===== config.mk =====
export PLATFORM = asap7
export DESIGN_NAME = ndn_tx_scheduler_flat
export DESIGN_NICKNAME = d
export VERILOG_FILES = /design/src/rtl/ndn_pkg.sv /design/src/rtl/ndn_tx_scheduler_if.sv /design/src/rtl/ndn_rr_pick.sv /design/src/rtl/ndn_tx_scheduler.sv /design/src/flat_wrapper.sv
export SDC_FILE = /design/constraint.sdc
export NUM_CORES = 1
export LEC_CHECK = 0
export ABC_AREA = 1
export CAP_MARGIN = 20
export CORE_AREA = 1 1 55.8 56
export CORNER = BC
export DETAILED_ROUTE_END_ITERATION = 16
export DIE_AREA = 0 0 56.8 57
export DONT_BUFFER_PORTS = 1
export MAX_ROUTING_LAYER = M5
export PLACE_DENSITY_LB_ADDON = 0.2
export SYNTH_ARGS = -nofsm -noshare
export SYNTH_HDL_FRONTEND = slang
export SYNTH_HIERARCHICAL = 1
export SYNTH_MINIMUM_KEEP_SIZE = 0
export SYNTH_SLANG_ARGS = --single-unit

===== constraint.sdc =====
# times in ps, capacitances in fF
create_clock -name clk -period 1121 [get_ports clk]
set_input_delay 224.2 -clock clk [delete_from_list [all_inputs] [get_ports clk]]
set_output_delay 224.2 -clock clk [all_outputs]
set_load 1 [all_outputs]

===== src/rtl/ndn_pkg.sv =====
// Shared NDN datapath widths, serializer frame lengths and the TX scheduler state type.
package ndn_pkg;
  localparam int META_W             = 8;
  localparam int PREFIX_W           = 64;
  localparam int DATA_W             = 256;
  localparam int TYPE_BIT           = 6;
  localparam int INTEREST_FRAME_LEN = 73;
  localparam int DATA_FRAME_LEN     = 329;

  typedef enum logic [1:0] {IDLE, LAUNCH, HOLD} tx_sched_state_t;
endpackage


===== src/rtl/ndn_tx_scheduler_if.sv =====
// Request side (per-source packets) and TX side (serializer launch) of the scheduler.
interface ndn_tx_scheduler_if #(parameter int NUM_REQ = 4);
  import ndn_pkg::*;

  logic [NUM_REQ-1:0]          req_valid;
  logic [NUM_REQ-1:0]          req_ready;
  logic [NUM_REQ*META_W-1:0]   req_meta;
  logic [NUM_REQ*PREFIX_W-1:0] req_prefix;
  logic [NUM_REQ*DATA_W-1:0]   req_data;
  logic                        tx_valid;
  logic [META_W-1:0]           tx_meta;
  logic [PREFIX_W-1:0]         tx_prefix;
  logic [DATA_W-1:0]           tx_data;

  modport master (
    input  req_valid, req_meta, req_prefix, req_data,
    output req_ready, tx_valid, tx_meta, tx_prefix, tx_data
  );

  modport slave (
    output req_valid, req_meta, req_prefix, req_data,
    input  req_ready, tx_valid, tx_meta, tx_prefix, tx_data
  );
endinterface


===== src/rtl/ndn_rr_pick.sv =====
// Combinational round-robin picker: first asserted request at or after ptr, wrapping.
module ndn_rr_pick #(
  parameter  int NUM_REQ = 4,
  localparam int IDX_W   = $clog2(NUM_REQ)
) (
  input  logic [NUM_REQ-1:0] req,
  input  logic [IDX_W-1:0]   ptr,
  output logic [NUM_REQ-1:0] grant,
  output logic [IDX_W-1:0]   idx,
  output logic               any
);
  logic [IDX_W-1:0] cand;

  // Scanning from the farthest offset down lets the nearest hit overwrite.
  always_comb begin
    any  = 1'b0;
    idx  = '0;
    cand = '0;
    for (int k = NUM_REQ - 1; k >= 0; k--) begin
      cand = IDX_W'((int'(ptr) + k) % NUM_REQ);
      if (req[cand]) begin
        any = 1'b1;
        idx = cand;
      end
    end
  end

  for (genvar gi = 0; gi < NUM_REQ; gi++) begin : g_grant
    assign grant[gi] = any && (idx == IDX_W'(gi));
  end
endmodule


===== src/rtl/ndn_tx_scheduler.sv =====
// Round-robin sharing of one SPI serializer; holds off for frame length plus guard gap
// because the serializer reports no completion.
module ndn_tx_scheduler
  import ndn_pkg::*;
#(
  parameter  int NUM_REQ    = 4,
  parameter  int GAP_CYCLES = 2,
  parameter  int CNT_W      = 16,
  localparam int IDX_W      = $clog2(NUM_REQ)
) (
  input  logic                clk,
  input  logic                rst,
  input  logic                enable,
  ndn_tx_scheduler_if.master  bus,
  output logic                busy,
  output logic [IDX_W-1:0]    grant_id,
  output logic [CNT_W-1:0]    frames_sent
);
  localparam int HOLD_MAX = DATA_FRAME_LEN + GAP_CYCLES - 1;
  localparam int HOLD_W   = $clog2(HOLD_MAX + 1);

  tx_sched_state_t      state_reg, state_next;
  logic [IDX_W-1:0]     rr_ptr_reg;
  logic [HOLD_W-1:0]    hold_cnt_reg;
  logic [CNT_W-1:0]     frames_reg;
  logic [IDX_W-1:0]     grant_id_reg;
  logic [META_W-1:0]    tx_meta_reg;
  logic [PREFIX_W-1:0]  tx_prefix_reg;
  logic [DATA_W-1:0]    tx_data_reg;
  logic [NUM_REQ-1:0]   req_ready_next;
  logic [NUM_REQ-1:0]   pick_grant;
  logic [IDX_W-1:0]     pick_idx;
  logic                 pick_any;
  logic                 accept;

  ndn_rr_pick #(.NUM_REQ(NUM_REQ)) u_pick (
    .req   (bus.req_valid),
    .ptr   (rr_ptr_reg),
    .grant (pick_grant),
    .idx   (pick_idx),
    .any   (pick_any)
  );

  // rst is in the term so ready is low for the whole reset pulse, not just after the edge.
  assign accept = (state_reg == IDLE) && enable && pick_any && !rst;

  always_comb begin
    state_next     = state_reg;
    req_ready_next = '0;
    case (state_reg)
      IDLE: begin
        if (accept) begin
          req_ready_next = pick_grant;
          state_next     = LAUNCH;
        end
      end
      LAUNCH:  state_next = HOLD;
      HOLD:    if (hold_cnt_reg == '0) state_next = IDLE;
      default: state_next = IDLE;
    endcase
  end

  always_ff @(posedge clk or posedge rst) begin
    if (rst) begin
      state_reg     <= IDLE;
      rr_ptr_reg    <= '0;
      hold_cnt_reg  <= '0;
      frames_reg    <= '0;
      grant_id_reg  <= '0;
      tx_meta_reg   <= '0;
      tx_prefix_reg <= '0;
      tx_data_reg   <= '0;
    end else begin
      state_reg <= state_next;
      if (accept) begin
        tx_meta_reg   <= bus.req_meta[int'(pick_idx)*META_W +: META_W];
        tx_prefix_reg <= bus.req_prefix[int'(pick_idx)*PREFIX_W +: PREFIX_W];
        tx_data_reg   <= bus.req_data[int'(pick_idx)*DATA_W +: DATA_W];
        grant_id_reg  <= pick_idx;
        rr_ptr_reg    <= (int'(pick_idx) == NUM_REQ - 1) ? '0 : pick_idx + 1'b1;
      end
      if (state_reg == LAUNCH) begin
        frames_reg   <= frames_reg + 1'b1;
        hold_cnt_reg <= tx_meta_reg[TYPE_BIT] ? HOLD_W'(INTEREST_FRAME_LEN + GAP_CYCLES - 1)
                                              : HOLD_W'(DATA_FRAME_LEN + GAP_CYCLES - 1);
      end else if (state_reg == HOLD && hold_cnt_reg != '0) begin
        hold_cnt_reg <= hold_cnt_reg - 1'b1;
      end
    end
  end

  assign bus.req_ready = req_ready_next;
  assign bus.tx_valid  = (state_reg == LAUNCH);
  assign bus.tx_meta   = tx_meta_reg;
  assign bus.tx_prefix = tx_prefix_reg;
  assign bus.tx_data   = tx_data_reg;
  assign busy          = (state_reg != IDLE);
  assign grant_id      = grant_id_reg;
  assign frames_sent   = frames_reg;
endmodule

===== src/flat_wrapper.sv =====
// flat-port wrapper written by rule: the top's interface ports become plain ports
module ndn_tx_scheduler_flat import ndn_pkg::*;
#(
  parameter  int NUM_REQ    = 4,
  parameter  int GAP_CYCLES = 2,
  parameter  int CNT_W      = 16,
  localparam int IDX_W      = $clog2(NUM_REQ)
)
  (clk, rst, enable, busy, grant_id, frames_sent, bus_req_valid, bus_req_meta, bus_req_prefix, bus_req_data, bus_req_ready, bus_tx_valid, bus_tx_meta, bus_tx_prefix, bus_tx_data);
  ndn_tx_scheduler_if #(.NUM_REQ(NUM_REQ)) bus_i ();
  input  logic clk;
  input  logic rst;
  input  logic enable;
  output logic busy;
  output logic [IDX_W-1:0] grant_id;
  output logic [CNT_W-1:0] frames_sent;
  input wire logic [$bits(bus_i.req_valid)-1:0] bus_req_valid;
  input wire logic [$bits(bus_i.req_meta)-1:0] bus_req_meta;
  input wire logic [$bits(bus_i.req_prefix)-1:0] bus_req_prefix;
  input wire logic [$bits(bus_i.req_data)-1:0] bus_req_data;
  output wire logic [$bits(bus_i.req_ready)-1:0] bus_req_ready;
  output wire logic [$bits(bus_i.tx_valid)-1:0] bus_tx_valid;
  output wire logic [$bits(bus_i.tx_meta)-1:0] bus_tx_meta;
  output wire logic [$bits(bus_i.tx_prefix)-1:0] bus_tx_prefix;
  output wire logic [$bits(bus_i.tx_data)-1:0] bus_tx_data;
  assign bus_i.req_valid = bus_req_valid;
  assign bus_i.req_meta = bus_req_meta;
  assign bus_i.req_prefix = bus_req_prefix;
  assign bus_i.req_data = bus_req_data;
  assign bus_req_ready = bus_i.req_ready;
  assign bus_tx_valid = bus_i.tx_valid;
  assign bus_tx_meta = bus_i.tx_meta;
  assign bus_tx_prefix = bus_i.tx_prefix;
  assign bus_tx_data = bus_i.tx_data;
  ndn_tx_scheduler #(.NUM_REQ(NUM_REQ), .GAP_CYCLES(GAP_CYCLES), .CNT_W(CNT_W)) u_core (.clk(clk), .rst(rst), .enable(enable), .bus(bus_i), .busy(busy), .grant_id(grant_id), .frames_sent(frames_sent));
endmodule

## Yosys cells after proc, flatten, opt, wreduce, memory -nomap -nowiden

Index checks and enable logic that the tools add are counted.

- Eq/ne operators: 8
- Shift-type cells: 3
- $add $sub $neg: 6
- $lt $le $gt $ge: 4
- Muxes and demuxes: 25
- Reductions and logical operators: 16

Operators by type and width:

| kind | count |
|---|---|
| variable part select 1024 x 11 -> 256 bit | 1 |
| variable part select 256 x 9 -> 64 bit | 1 |
| variable part select 32 x 6 -> 8 bit | 1 |
| two-way mux 9 bit | 3 |
| adder 16 x 1 -> 16 bit, second input constant | 1 |
| two-way mux 2 bit | 7 |
| < comparator 2 x 3 -> 1 bit, second input constant | 4 |
| zero test 9 bit | 1 |
| nonzero test 9 bit | 1 |
| subtractor 9 x 1 -> 9 bit, second input constant | 1 |
| binary-select mux 1 bit (select 2 bit) | 4 |
| logical AND 1 bit | 8 |
| two-way mux 1 bit | 8 |
| two-way mux 4 bit | 2 |
| equality test 2 x 1 -> 1 bit, second input constant | 3 |
| equality test 2 bit, second input constant | 3 |
| case mux 2 bit (3 select lines) | 1 |
| adder 2 x 1 -> 2 bit, second input constant | 2 |
| adder 2 bit, second input constant | 2 |
| zero test 2 bit | 2 |
| != test 2 x 1 -> 1 bit, second input constant | 2 |
| nonzero test 2 bit | 2 |
| AND reduction 2 bit | 1 |
| zero test 1 bit | 1 |

- Logic and storage cells: 70
- Input bits: 1319
- Register bits: 359

## Logic depth before layout (Yosys ltp)

Gate-level depths: netlist (run 1).

- Depth after elaboration: 11
- Gate-level depth with buffers: 17

## Modules after synthesis

Netlist (run 1), hierarchy kept.

Modules (own cells, without submodules):

| module | times used | cells an instance | area an instance (sq um) | sequential area each (sq um) |
|---|---|---|---|---|
| ndn_tx_scheduler | 1 | 3303 | 409.348 | 136.090 |
| ndn_rr_pick | 1 | 61 | 6.153 | 0.000 |

## Worst setup path before layout (run 1)

No wires, ideal clock.

- Path kind: input port to output port
- Start: input port bus_req_valid[1]
- End: output port bus_req_ready[2]
- Slack: 544.0 ps
- Data arrival time: 352.8 ps
- Stages on the path: 6
- Cells stage by stage: OR4x1 -> NAND3x2 -> INVx3 -> BUFx6f -> BUFx3 -> AND2x2

- Cells in the longest elaborated chain, start to end: 10
- Elaborated cells on any way between the ends: 22

RTL lines:

| element | line | RTL |
|---|---|---|
| from (decl) | flat_wrapper.sv:17 | `input wire logic [$bits(bus_i.req_valid)-1:0] bus_req_valid;` |
| binary-select mux 1 bit (select 2 bit) | ndn_rr_pick.sv:21 | `if (req[cand]) begin` |
| two-way mux 1 bit (not written as such) | ndn_rr_pick.sv:21 |  |
| two-way mux 2 bit / two-way mux 1 bit (equally long branches) (4 in series) | ndn_rr_pick.sv:21 |  |
| equality test 2 bit / logical AND 1 bit (equally long branches) | ndn_rr_pick.sv:29, ndn_tx_scheduler.sv:45 |  |
| logical AND 1 bit, on equally long branches | ndn_rr_pick.sv:29, ndn_tx_scheduler.sv:45 |  |
| two-way mux 4 bit * | ndn_tx_scheduler.sv:52 | `if (accept) begin` |
| two-way mux 4 bit * | ndn_tx_scheduler.sv:50 | `case (state_reg)` |
| to (decl) | flat_wrapper.sv:21 | `output wire logic [$bits(bus_i.req_ready)-1:0] bus_req_ready;` |

Mark *: on every way between the ends. The rest lies on a longest branch, timed or not. The select of a mux whose other input is x is not followed.

## Worst setup path in the final report (run 1)

- Start: input port bus_req_valid[2]
- End: register u_core.tx_prefix_reg[39] (netlist: u_core/bus.tx_prefix[39])

- Elaborated cells on any way between the ends: 19

RTL lines:

| element | line | RTL |
|---|---|---|
| binary-select mux 1 bit (select 2 bit) | ndn_rr_pick.sv:21 |  |
| two-way mux 1 bit (not written as such) | ndn_rr_pick.sv:21 |  |
| two-way mux 2 bit (3 in series) | ndn_rr_pick.sv:21 |  |
| two-way mux 2 bit * | ndn_rr_pick.sv:21 |  |
| named net u_core.pick_idx[1] | ndn_tx_scheduler.sv:32 | `logic [IDX_W-1:0] pick_idx;` |
| variable part select 256 x 9 -> 64 bit * | ndn_tx_scheduler.sv:77 | `tx_prefix_reg <= bus.req_prefix[int'(pick_idx)*PREFIX_W +: PREFIX_W];` |
| to (signal assigned) | ndn_tx_scheduler.sv:77 |  |
| to (decl) | ndn_tx_scheduler.sv:28 | `logic [PREFIX_W-1:0] tx_prefix_reg;` |

Mark *: on every way through the listed nets, which the timed path passes. The rest lies on a longest branch. The select of a mux whose other input is x is not followed.
A chain may end at the register's enable or synchronous reset.

==> results_tabular.tex, run 1 <==
\begin{tabular}{lr}
\hline
Metric & Value \\
\hline
\multicolumn{2}{l}{\textbf{Run status}} \\
Outcome & finished, violations left \\
Failing checks & slew limit \\
\multicolumn{2}{l}{\textbf{CTS}} \\
Setup bufs post-CTS & 0 \\
Root cell of the clock tree & BUFx16f\_ASAP7\_75t\_R \\
H-tree level count & 1 \\
Number of gates resized after cts & 0 \\
Skew-Pair Late Insertion Delay & 84 ps \\
Hold-fix buffers, CTS & 0 \\
CTS tree & done \\
Number of CTS-inserted buffers & 25 \\
Max Root-Sink Buffers & 3 \\
Clock-pin slew on the worst setup and hold paths & 15 ps \\
Count of clock tree sinks & 359 \\
\multicolumn{2}{l}{\textbf{Synthesis}} \\
Main combinational cell family by area after synthesis & compound AO/OA/AOI/OAI gates \\
Simple-gate share of the synthesized area & 0.113 \\
Fraction of the mapped netlist area in adder cells & 0 \\
Synthesized instance count & 3,364 \\
Synth top area share & 0.328 \\
Library cell with the largest summed area after synthesis & DFFASRHQNx1\_ASAP7\_75t\_R \\
Mean area per synthesized cell & 0.124 sq um \\
Total of flip-flops plus latches after synthesis & 359 \\
Area of the mapped netlist & 416 sq um \\
Count of distinct cell types in the synthesized netlist & 29 \\
Fraction of the mapped netlist area in compound gates & 0.459 \\
Xor and xnor area share after synthesis & 0.00618 \\
Seq/Total Area, Yosys & 0.328 \\
Leading cell types by total area after synthesis & DFFASRHQNx1\_ASAP7\_75t\_R (33\%), OA21x2\_ASAP7\_75t\_R (22\%), AOI21x1\_ASAP7\_75t\_R (12\%) \\
Syn. warnings & 34 \\
\multicolumn{2}{l}{\textbf{Layout}} \\
Area growth syn-to-layout & 7.38\% \\
Commonest non-fill, non-tap cell in the layout & OA21x2\_ASAP7\_75t\_R \\
Number of antenna cells inserted & 0 \\
Fraction of final layout cells with drive strength greater than 1 & 0.415 \\
Highest-count cells in the layout ignoring fill and taps & OA21x2\_ASAP7\_75t\_R (906), AND2x2\_ASAP7\_75t\_R (420), AOI21x1\_ASAP7\_75t\_R (420) \\
Final layout net count & 4,828 \\
Flip-flop count of the largest register, all copies and words added & 256 \\
\multicolumn{2}{l}{\textbf{Worst hold path}} \\
Min-delay worst type & reg2reg \\
Launch instance of the worst min-delay path & u\_core/bus.tx\_data[140] \\
\multicolumn{2}{l}{\textbf{Detailed routing}} \\
Count of unresolved DRC violations after routing & 0 \\
Final antenna-violating net count & 0 \\
Wire length on M4 & 3750 um \\
Detail-routed via count per cell & 8.15 \\
First-pass detailed-route iteration total & 4 \\
Length of routed wiring on M2 & 8070 um \\
Drt initial violations & 635 \\
Total wire length & 23,000 um \\
Count of vias placed by the detailed router & 33.7k \\
M3 WL post-DR & 9260 um \\
DR WL/cell & 5.55 um \\
\multicolumn{2}{l}{\textbf{Global routing}} \\
Gr ovfl total & 0 \\
Largest net degree at the start of global routing & 114 \\
Wire length of the first global-routing pass & 28,900 um \\
GRT Util Overall & 0.105 \\
Vias in the first global route & 29.9k \\
\multicolumn{2}{l}{\textbf{Floorplanning}} \\
Die outline height & 57 um \\
Area of the core & 0.00300 sq mm \\
Starting density of the core & 0.138 \\
Die extent in x & 56.8 um \\
Number of placement rows & 203 \\
Total die area & 0.00324 sq mm \\
Number of ports placed on the die boundary & 1,671 \\
\multicolumn{2}{l}{\textbf{Setup path}} \\
Delay contributed by the slowest stage of the critical path & 50 ps \\
Worst Setup Start Kind & input pin \\
Crit path arrival time & 754 ps \\
First element of the critical path & bus\_req\_valid[2] \\
Maximum net fanout on the critical path & 70 \\
Setup Crit Path Kind & in2reg \\
Most common cell on crit path & NAND2x1\_ASAP7\_75t\_R \\
Critical path required time & 1182 ps \\
Critical Path, Cell by Cell & INVx1, NAND2x1, NAND2x1, NOR2x1, NAND2x1, NAND2x1, AOI21x1, INVx6, INVx6, BUFx16f, BUFx3, BUFx6f, AOI21x1, AOI21x1 \\
Slowest CP cell & BUFx3\_ASAP7\_75t\_R \\
Beginning of the worst register-to-register path & u\_core/rr\_ptr\_reg[0] \\
CP endpoint kind & flop \\
\multicolumn{2}{l}{\textbf{STA}} \\
Min Tclk post-route & 694 ps \\
Final number of setup-violating endpoints & 0 \\
Unrepaired setup endpoints after global routing & false \\
Least-Margin Pin Slew & 321 ps \\
Number of hold violations in the final report & 0 \\
Fraction of the cycle the final worst path needs & 0.619 \\
Achievable frequency & 1440 MHz \\
Maximum clock skew at final layout & 14.3 ps \\
Max-slew violation count & 9 \\
Max-Slew Margin vs Limit & -0.00266 \\
Final-layout setup total negative slack & 0 ps \\
\multicolumn{2}{l}{\textbf{Placed design}} \\
Number of port buffers & 0 \\
Post-DP HPWL & 19,300 um \\
Placer's final routability congestion estimate & 0.739 \\
\multicolumn{2}{l}{\textbf{Job}} \\
Max-Cap Viols & 0 \\
\hline
\end{tabular}
[final cells by class]
class                   count  area, sq um
fillers                 12200         2560
multi-input cells        2334          240
flip-flops and latches    359          136
well taps                 611         17.8
inverters                 374         16.7
tie cells                 359         15.7
clock buffers              31         11.4
repair buffers             56         6.47
clock inverters            15         1.85
[routing by layer]
metal | share of wire | vias up | global-route usage
M2 | 0.35 | 18700 | 0.158
M3 | 0.40 | 2879 | 0.139
M5 | 0.083 | 0 | 0.0385
M6 | 0 | 0 | -
M1 | - | 11200 | -
M7 | 0 | - | -
M4 | 0.16 | 980 | 0.0661
[kinds of logic (layout without fill, tap and decap cells)]
kind of cell | Yosys count | in the layout
buf+inv | 670 | 476
compound gates | 1799 | 1799
simple gates | 519 | 519
flops | 359 | 359
xor+xnor | 16 | 16
other cells | 1 | 359
[worst max-delay path, delay by kind of cell]
family	cells	cell delay, ps
buffers and inverters	6	195
AO/OA/AOI/OAI	3	68
AND/OR/NAND/NOR	5	60
[stage by stage]
step                cell area, sq um  hold slack [ps]  instances  setup slack [ps]  utilization
floorplan                        431             36.9       3722               209            -
global placement                 432             38.2       4090               393        0.144
detailed placement               433             38.2       4092               394        0.144
CTS                              446             38.6       4138               475        0.149
global route                     446             39.2       4139               421        0.149
finish                           446             38.1       4139               427        0.149
[worst paths after layout]
kind                       depth (start not counted)  slack (ps)                       end
max                                               14         427  u_core/bus.tx_prefix[39]
min                                                1          38   u_core/bus.tx_data[140]
max reg2reg                                       14         436  u_core/bus.tx_prefix[39]
min reg2reg                                        1          38   u_core/bus.tx_data[140]
max in group asynchronous                          3         751    u_core/bus.tx_data[22]
min in group asynchronous                          1         155  u_core/bus.tx_prefix[27]
[synthesized netlist by cell type, drive strengths merged]
library cell and n:
XNOR2 1, NOR3 5, OR2 3, INV 374, AOI22 1, NAND3 5, XOR2 15, TIEHI 1
NAND2 41, OA21 906, DFFASRHQN 359, AOI211 1, BUF 296, AO21 209, AOI21 420, OR4 2
AND3 4, AND2 420, OAI21 262, NOR2 39
Power of run 1 is left out: the tool's default activity adds up to more than one toggle a clock period on the data nets, which glitch-free logic cannot reach.
==> run 2: changes to the inputs <==
==> constraint.sdc (replaced) <==
# times in ps, capacitances in fF
create_clock -name clk -period 650 [get_ports clk]
set_input_delay 130 -clock clk [delete_from_list [all_inputs] [get_ports clk]]
set_output_delay 130 -clock clk [all_outputs]
set_load 1 [all_outputs]
==> results_tabular.tex, run 2 (synthesis gave the netlist of run 1 again) <==
\begin{tabular}{lr}
\hline
Metric & Value \\
\hline
\multicolumn{2}{l}{\textbf{Setup path}} \\
Category of cells accounting for the largest share of critical-path delay & buffers and inverters \\
Critical path required time & 520 ps \\
Worst Setup Start Kind & flop \\
Setup Crit Path Kind & reg2out \\
Delay contributed by the slowest stage of the critical path & 52 ps \\
Crit path arrival time & 374 ps \\
Most common cell on crit path & NAND2x1\_ASAP7\_75t\_R \\
CP endpoint kind & output pin \\
Maximum net fanout on the critical path & 14 \\
Critical Path, Cell by Cell & INVx1, INVx2, NAND2x1, NAND2x1, NAND2x1, NAND2x2, NOR2x2, NAND2x2, INVx2, OAI21x1, BUFx3, NOR2x1, AND2x2 \\
Slowest CP cell & INVx1\_ASAP7\_75t\_R \\
Number of buffers and inverters on the critical path & 4 \\
\multicolumn{2}{l}{\textbf{STA}} \\
Fraction of the cycle the final worst path needs & 0.776 \\
Unrepaired setup endpoints after global routing & false \\
Final-layout setup total negative slack & 0 ps \\
Max-slew violation count & 0 \\
Worst setup margin & 146 ps \\
Final number of setup-violating endpoints & 0 \\
Maximum clock skew at final layout & 17.6 ps \\
Achievable frequency & 1980 MHz \\
Min Tclk post-route & 504 ps \\
Number of hold violations in the final report & 0 \\
Least-Margin Pin Slew & 314 ps \\
Max-Slew Margin vs Limit & 0.0185 \\
\multicolumn{2}{l}{\textbf{Global routing}} \\
GRT Util Overall & 0.106 \\
Wire length of the first global-routing pass & 29,200 um \\
Vias in the first global route & 30.4k \\
Largest net degree at the start of global routing & 100 \\
Gr ovfl total & 0 \\
\multicolumn{2}{l}{\textbf{Layout}} \\
Fraction of final layout cells with drive strength greater than 1 & 0.421 \\
Fin util & 0.150 \\
Highest-count cells in the layout ignoring fill and taps & OA21x2\_ASAP7\_75t\_R (906), AND2x2\_ASAP7\_75t\_R (420), AOI21x1\_ASAP7\_75t\_R (420) \\
Area growth syn-to-layout & 8.60\% \\
Commonest non-fill, non-tap cell in the layout & OA21x2\_ASAP7\_75t\_R \\
Layout Cells excl Fill & 4,176 \\
Flip-flop count of the largest register, all copies and words added & 256 \\
Final layout net count & 4,864 \\
Number of antenna cells inserted & 0 \\
Layout fillers & 12.3k \\
\multicolumn{2}{l}{\textbf{Detailed routing}} \\
Drt initial violations & 544 \\
Count of unresolved DRC violations after routing & 0 \\
Final antenna-violating net count & 0 \\
Count of vias placed by the detailed router & 34.0k \\
DR WL/cell & 5.55 um \\
First-pass detailed-route iteration total & 4 \\
Detail-routed via count per cell & 8.15 \\
Total wire length & 23,200 um \\
\multicolumn{2}{l}{\textbf{Placed design}} \\
Number of port buffers & 0 \\
Post-DP HPWL & 19,500 um \\
Placer's final routability congestion estimate & 0.729 \\
Worst setup slack after placement & 188 ps \\
Instance count after placement with tap cells included & 4,128 \\
\multicolumn{2}{l}{\textbf{Floorplanning}} \\
Area of the core & 0.00300 sq mm \\
Die extent in x & 56.8 um \\
Total die area & 0.00324 sq mm \\
Starting density of the core & 0.138 \\
Die outline height & 57 um \\
Number of ports placed on the die boundary & 1,671 \\
Number of placement rows & 203 \\
\multicolumn{2}{l}{\textbf{Worst hold path}} \\
Min-delay worst type & reg2reg \\
\multicolumn{2}{l}{\textbf{CTS}} \\
Number of gates resized after cts & 0 \\
Max Root-Sink Buffers & 3 \\
CTS tree & done \\
Skew-Pair Late Insertion Delay & 85 ps \\
H-tree level count & 1 \\
Setup bufs post-CTS & 0 \\
Clock-pin slew on the worst setup and hold paths & 15 ps \\
Hold-fix buffers, CTS & 0 \\
Root cell of the clock tree & BUFx16f\_ASAP7\_75t\_R \\
Number of CTS-inserted buffers & 26 \\
Count of clock tree sinks & 359 \\
\multicolumn{2}{l}{\textbf{Run status}} \\
Outcome & finished, final reports clean \\
\multicolumn{2}{l}{\textbf{Job}} \\
Max-Cap Viols & 0 \\
\hline
\end{tabular}
==> run 2: changes by cell type in the layout (fill, tap and decap cells not counted), sizes merged <==
cell     change
BUF         +40
INV          -5
CKINVDC      +2
==> run 2: through the flow <==
stage	instance area, sq um	hold WS, ps
5_1_grt	451	30.2
3_3_place_gp	436	38.3
2_1_floorplan	431	36.9
6_report	451	37.9
3_5_place_dp	436	38.1
4_1_cts	451	11.5
==> run 2: per-layer routing <==
| layer | wire length, um | vias up | global-route usage |
|---|---|---|---|
| M4 | 3680 | 1016 | 0.0640 |
| M1 | - | 11300 | - |
| M3 | 9500 | 2926 | 0.143 |
| M5 | 1850 | 0 | 0.0382 |
| M7 | 0 | - | - |
| M2 | 8150 | 18800 | 0.160 |
| M6 | 0 | 0 | - |
==> run 2: layout make-up <==
type | instances | area (sq um) | share of cell area
inverter | 374 | 16.8 | 0.0372
sequential | 359 | 136 | 0.302
multi-input combinational | 2334 | 240 | 0.532
timing repair buffer | 91 | 9.48 | 0.0210
clock buffer | 36 | 13.3 | 0.0294
tap | 611 | 17.8 | 0.0395
clock inverter | 12 | 2.04 | 0.00452
tie | 359 | 15.7 | 0.0348
==> run 2: path summary, 6_finish.rpt <==
check	start	endpoint	slack [ps]	cells after the start
max	u_core/rr_ptr_reg[0]	bus_req_ready[2]	146	13
min	u_core/bus.tx_data[164]	u_core/bus.tx_data[164]	38	1
max reg2reg	u_core/rr_ptr_reg[0]	u_core/bus.tx_data[31]	164	16
min reg2reg	u_core/bus.tx_data[164]	u_core/bus.tx_data[164]	38	1
max in group asynchronous	rst	u_core/bus.tx_data[112]	456	3
min in group asynchronous	rst	u_core/bus.tx_data[243]	42	1
Power of run 2 is left out for the same reason.
==> run 3: changes to the inputs <==
==> constraint.sdc (replaced) <==
# times in ps, capacitances in fF
create_clock -name clk -period 510 [get_ports clk]
set_input_delay 102 -clock clk [delete_from_list [all_inputs] [get_ports clk]]
set_output_delay 102 -clock clk [all_outputs]
set_load 1 [all_outputs]
==> results_tabular.tex, run 3 (synthesis gave the netlist of run 1 again) <==
\begin{tabular}{lr}
\hline
Metric & Value \\
\hline
\multicolumn{2}{l}{\textbf{Global routing}} \\
GRT Util Overall & 0.107 \\
Wire length of the first global-routing pass & 29,600 um \\
Gr ovfl total & 0 \\
Largest net degree at the start of global routing & 77 \\
Vias in the first global route & 31.9k \\
\multicolumn{2}{l}{\textbf{STA}} \\
Number of hold violations in the final report & 0 \\
Final number of setup-violating endpoints & 0 \\
Maximum clock skew at final layout & 17.8 ps \\
Fraction of the cycle the final worst path needs & 0.931 \\
Min Tclk post-route & 475 ps \\
Achievable frequency & 2110 MHz \\
Hold slack & 35.0 ps \\
Least-Margin Pin Slew & 303 ps \\
Max-slew violation count & 0 \\
Unrepaired setup endpoints after global routing & false \\
Max-Slew Margin vs Limit & 0.0517 \\
Final-layout setup total negative slack & 0 ps \\
\multicolumn{2}{l}{\textbf{Floorplanning}} \\
Number of placement rows & 203 \\
Area of the core & 0.00300 sq mm \\
Die outline height & 57 um \\
Total die area & 0.00324 sq mm \\
Starting density of the core & 0.138 \\
Number of ports placed on the die boundary & 1,671 \\
Die extent in x & 56.8 um \\
\multicolumn{2}{l}{\textbf{Setup path}} \\
Critical Path, Cell by Cell & INVx1, BUFx3, XNOR2x2, NAND2x1, NAND2x2, NOR2x2, NAND2x2, INVx2, OAI21x1, BUFx6f, BUFx6f, NOR2x1, AND2x2 \\
Reg2Reg Capture Point & u\_core/bus.tx\_prefix[36] \\
Category of cells accounting for the largest share of critical-path delay & buffers and inverters \\
Setup Crit Path Kind & reg2out \\
Crit path arrival time & 373 ps \\
Number of buffers and inverters on the critical path & 5 \\
Beginning of the worst register-to-register path & u\_core/rr\_ptr\_reg[0] \\
Worst Setup Start Kind & flop \\
CP endpoint kind & output pin \\
Register-to-Register Path Depth & 16 \\
Critical path required time & 408 ps \\
Delay contributed by the slowest stage of the critical path & 39 ps \\
Maximum net fanout on the critical path & 28 \\
Slowest CP cell & DFFASRHQNx1\_ASAP7\_75t\_R \\
Critical path depth in cells & 13 \\
Worst reg2reg setup slack & 36 ps \\
\multicolumn{2}{l}{\textbf{Detailed routing}} \\
M3 WL post-DR & 9800 um \\
Detail-routed via count per cell & 7.89 \\
Drt initial violations & 564 \\
DR WL/cell & 5.21 um \\
Count of vias placed by the detailed router & 35.4k \\
Final antenna-violating net count & 0 \\
Total wire length & 23,400 um \\
Wire length on M4 & 3510 um \\
Count of unresolved DRC violations after routing & 0 \\
First-pass detailed-route iteration total & 4 \\
Length of routed wiring on M2 & 8300 um \\
\multicolumn{2}{l}{\textbf{CTS}} \\
Number of gates resized after cts & 0 \\
Setup bufs post-CTS & 0 \\
Clock-pin slew on the worst setup and hold paths & 15 ps \\
Hold-fix buffers, CTS & 298 \\
H-tree level count & 1 \\
Count of clock tree sinks & 359 \\
CTS tree & done \\
Number of CTS-inserted buffers & 25 \\
Skew-Pair Late Insertion Delay & 87 ps \\
Max Root-Sink Buffers & 3 \\
Root cell of the clock tree & BUFx16f\_ASAP7\_75t\_R \\
\multicolumn{2}{l}{\textbf{Layout}} \\
Commonest non-fill, non-tap cell in the layout & OA21x2\_ASAP7\_75t\_R \\
Layout fillers & 12.5k \\
Highest-count cells in the layout ignoring fill and taps & OA21x2\_ASAP7\_75t\_R (906), AND2x2\_ASAP7\_75t\_R (420), AOI21x1\_ASAP7\_75t\_R (420) \\
Flip-flop count of the largest register, all copies and words added & 256 \\
Area growth syn-to-layout & 14.0\% \\
Number of antenna cells inserted & 0 \\
Fraction of final layout cells with drive strength greater than 1 & 0.468 \\
Final layout net count & 5,179 \\
\multicolumn{2}{l}{\textbf{Worst hold path}} \\
Min-Delay Path Depth & 3 \\
Launch instance of the worst min-delay path & bus\_req\_data[911] \\
Hold endpoint & u\_core/bus.tx\_data[143] \\
Min-delay worst type & in2reg \\
\multicolumn{2}{l}{\textbf{Run status}} \\
Outcome & finished, final reports clean \\
\multicolumn{2}{l}{\textbf{Job}} \\
Max-Cap Viols & 0 \\
\multicolumn{2}{l}{\textbf{Placed design}} \\
Post-DP HPWL & 19,600 um \\
Number of port buffers & 0 \\
Placer's final routability congestion estimate & 0.730 \\
\hline
\end{tabular}
run 3: cell count changes in the layout (fill, tap and decap cells not counted):
cell,delta
INVx5_ASAP7_75t_R,-1
BUFx6f_ASAP7_75t_R,+7
BUFx8_ASAP7_75t_R,+1
CKINVDCx8_ASAP7_75t_R,-1
CKINVDCx6p67_ASAP7_75t_R,-3
BUFx2_ASAP7_75t_R,+299
BUFx12_ASAP7_75t_R,-3
BUFx3_ASAP7_75t_R,+8
INVx3_ASAP7_75t_R,-2
INVx8_ASAP7_75t_R,+1
CKINVDCx5p33_ASAP7_75t_R,+1
INVx4_ASAP7_75t_R,+2
BUFx16f_ASAP7_75t_R,+1
run 3: worst min-delay path, delay by kind of cell:
kind               cells  cell delay, ps
AOI/OAI and AO/OA      3              27
run 3: layout make-up:
type                       instances  area, sq um  share of cell area
clock buffer                      33         12.0              0.0252
sequential                       359          136               0.287
tap                              611         17.8              0.0376
timing repair buffer             407         34.1              0.0720
multi-input combinational       2334          240               0.507
tie                              359         15.7              0.0332
inverter                         374         16.8              0.0354
clock inverter                     9         1.06             0.00225
run 3: routing by layer:
layer  up-vias  track usage  part of all wire
M1       11900            -                 -
M2       19600        0.164              0.36
M3        2959        0.148              0.42
M4         980       0.0606              0.15
M5           0       0.0357             0.075
M6           0            -                 0
M7           -            -                 0
run 3: worst max-delay path by stage:
stage,start,endpoint
after floorplan,rst,u_core/bus.tx_data[0]
after global placement,u_core/rr_ptr_reg[0],u_core/bus.tx_prefix[55]
after detailed placement,u_core/rr_ptr_reg[0],u_core/bus.tx_prefix[55]
after CTS,u_core/rr_ptr_reg[0],bus_req_ready[0]
after global routing,u_core/rr_ptr_reg[0],bus_req_ready[0]
final,u_core/rr_ptr_reg[0],bus_req_ready[0]
run 3: stage by stage:
step                area, sq um  setup WS [ps]   util  cells
floorplan                   431           67.5      -   3722
global route                474           2.43  0.158   4486
global placement            439           73.7  0.146   4145
CTS                         473           4.90  0.158   4485
detailed placement          439           73.7  0.146   4145
finish                      474           35.0  0.158   4486
Power of run 3 is left out for the same reason.
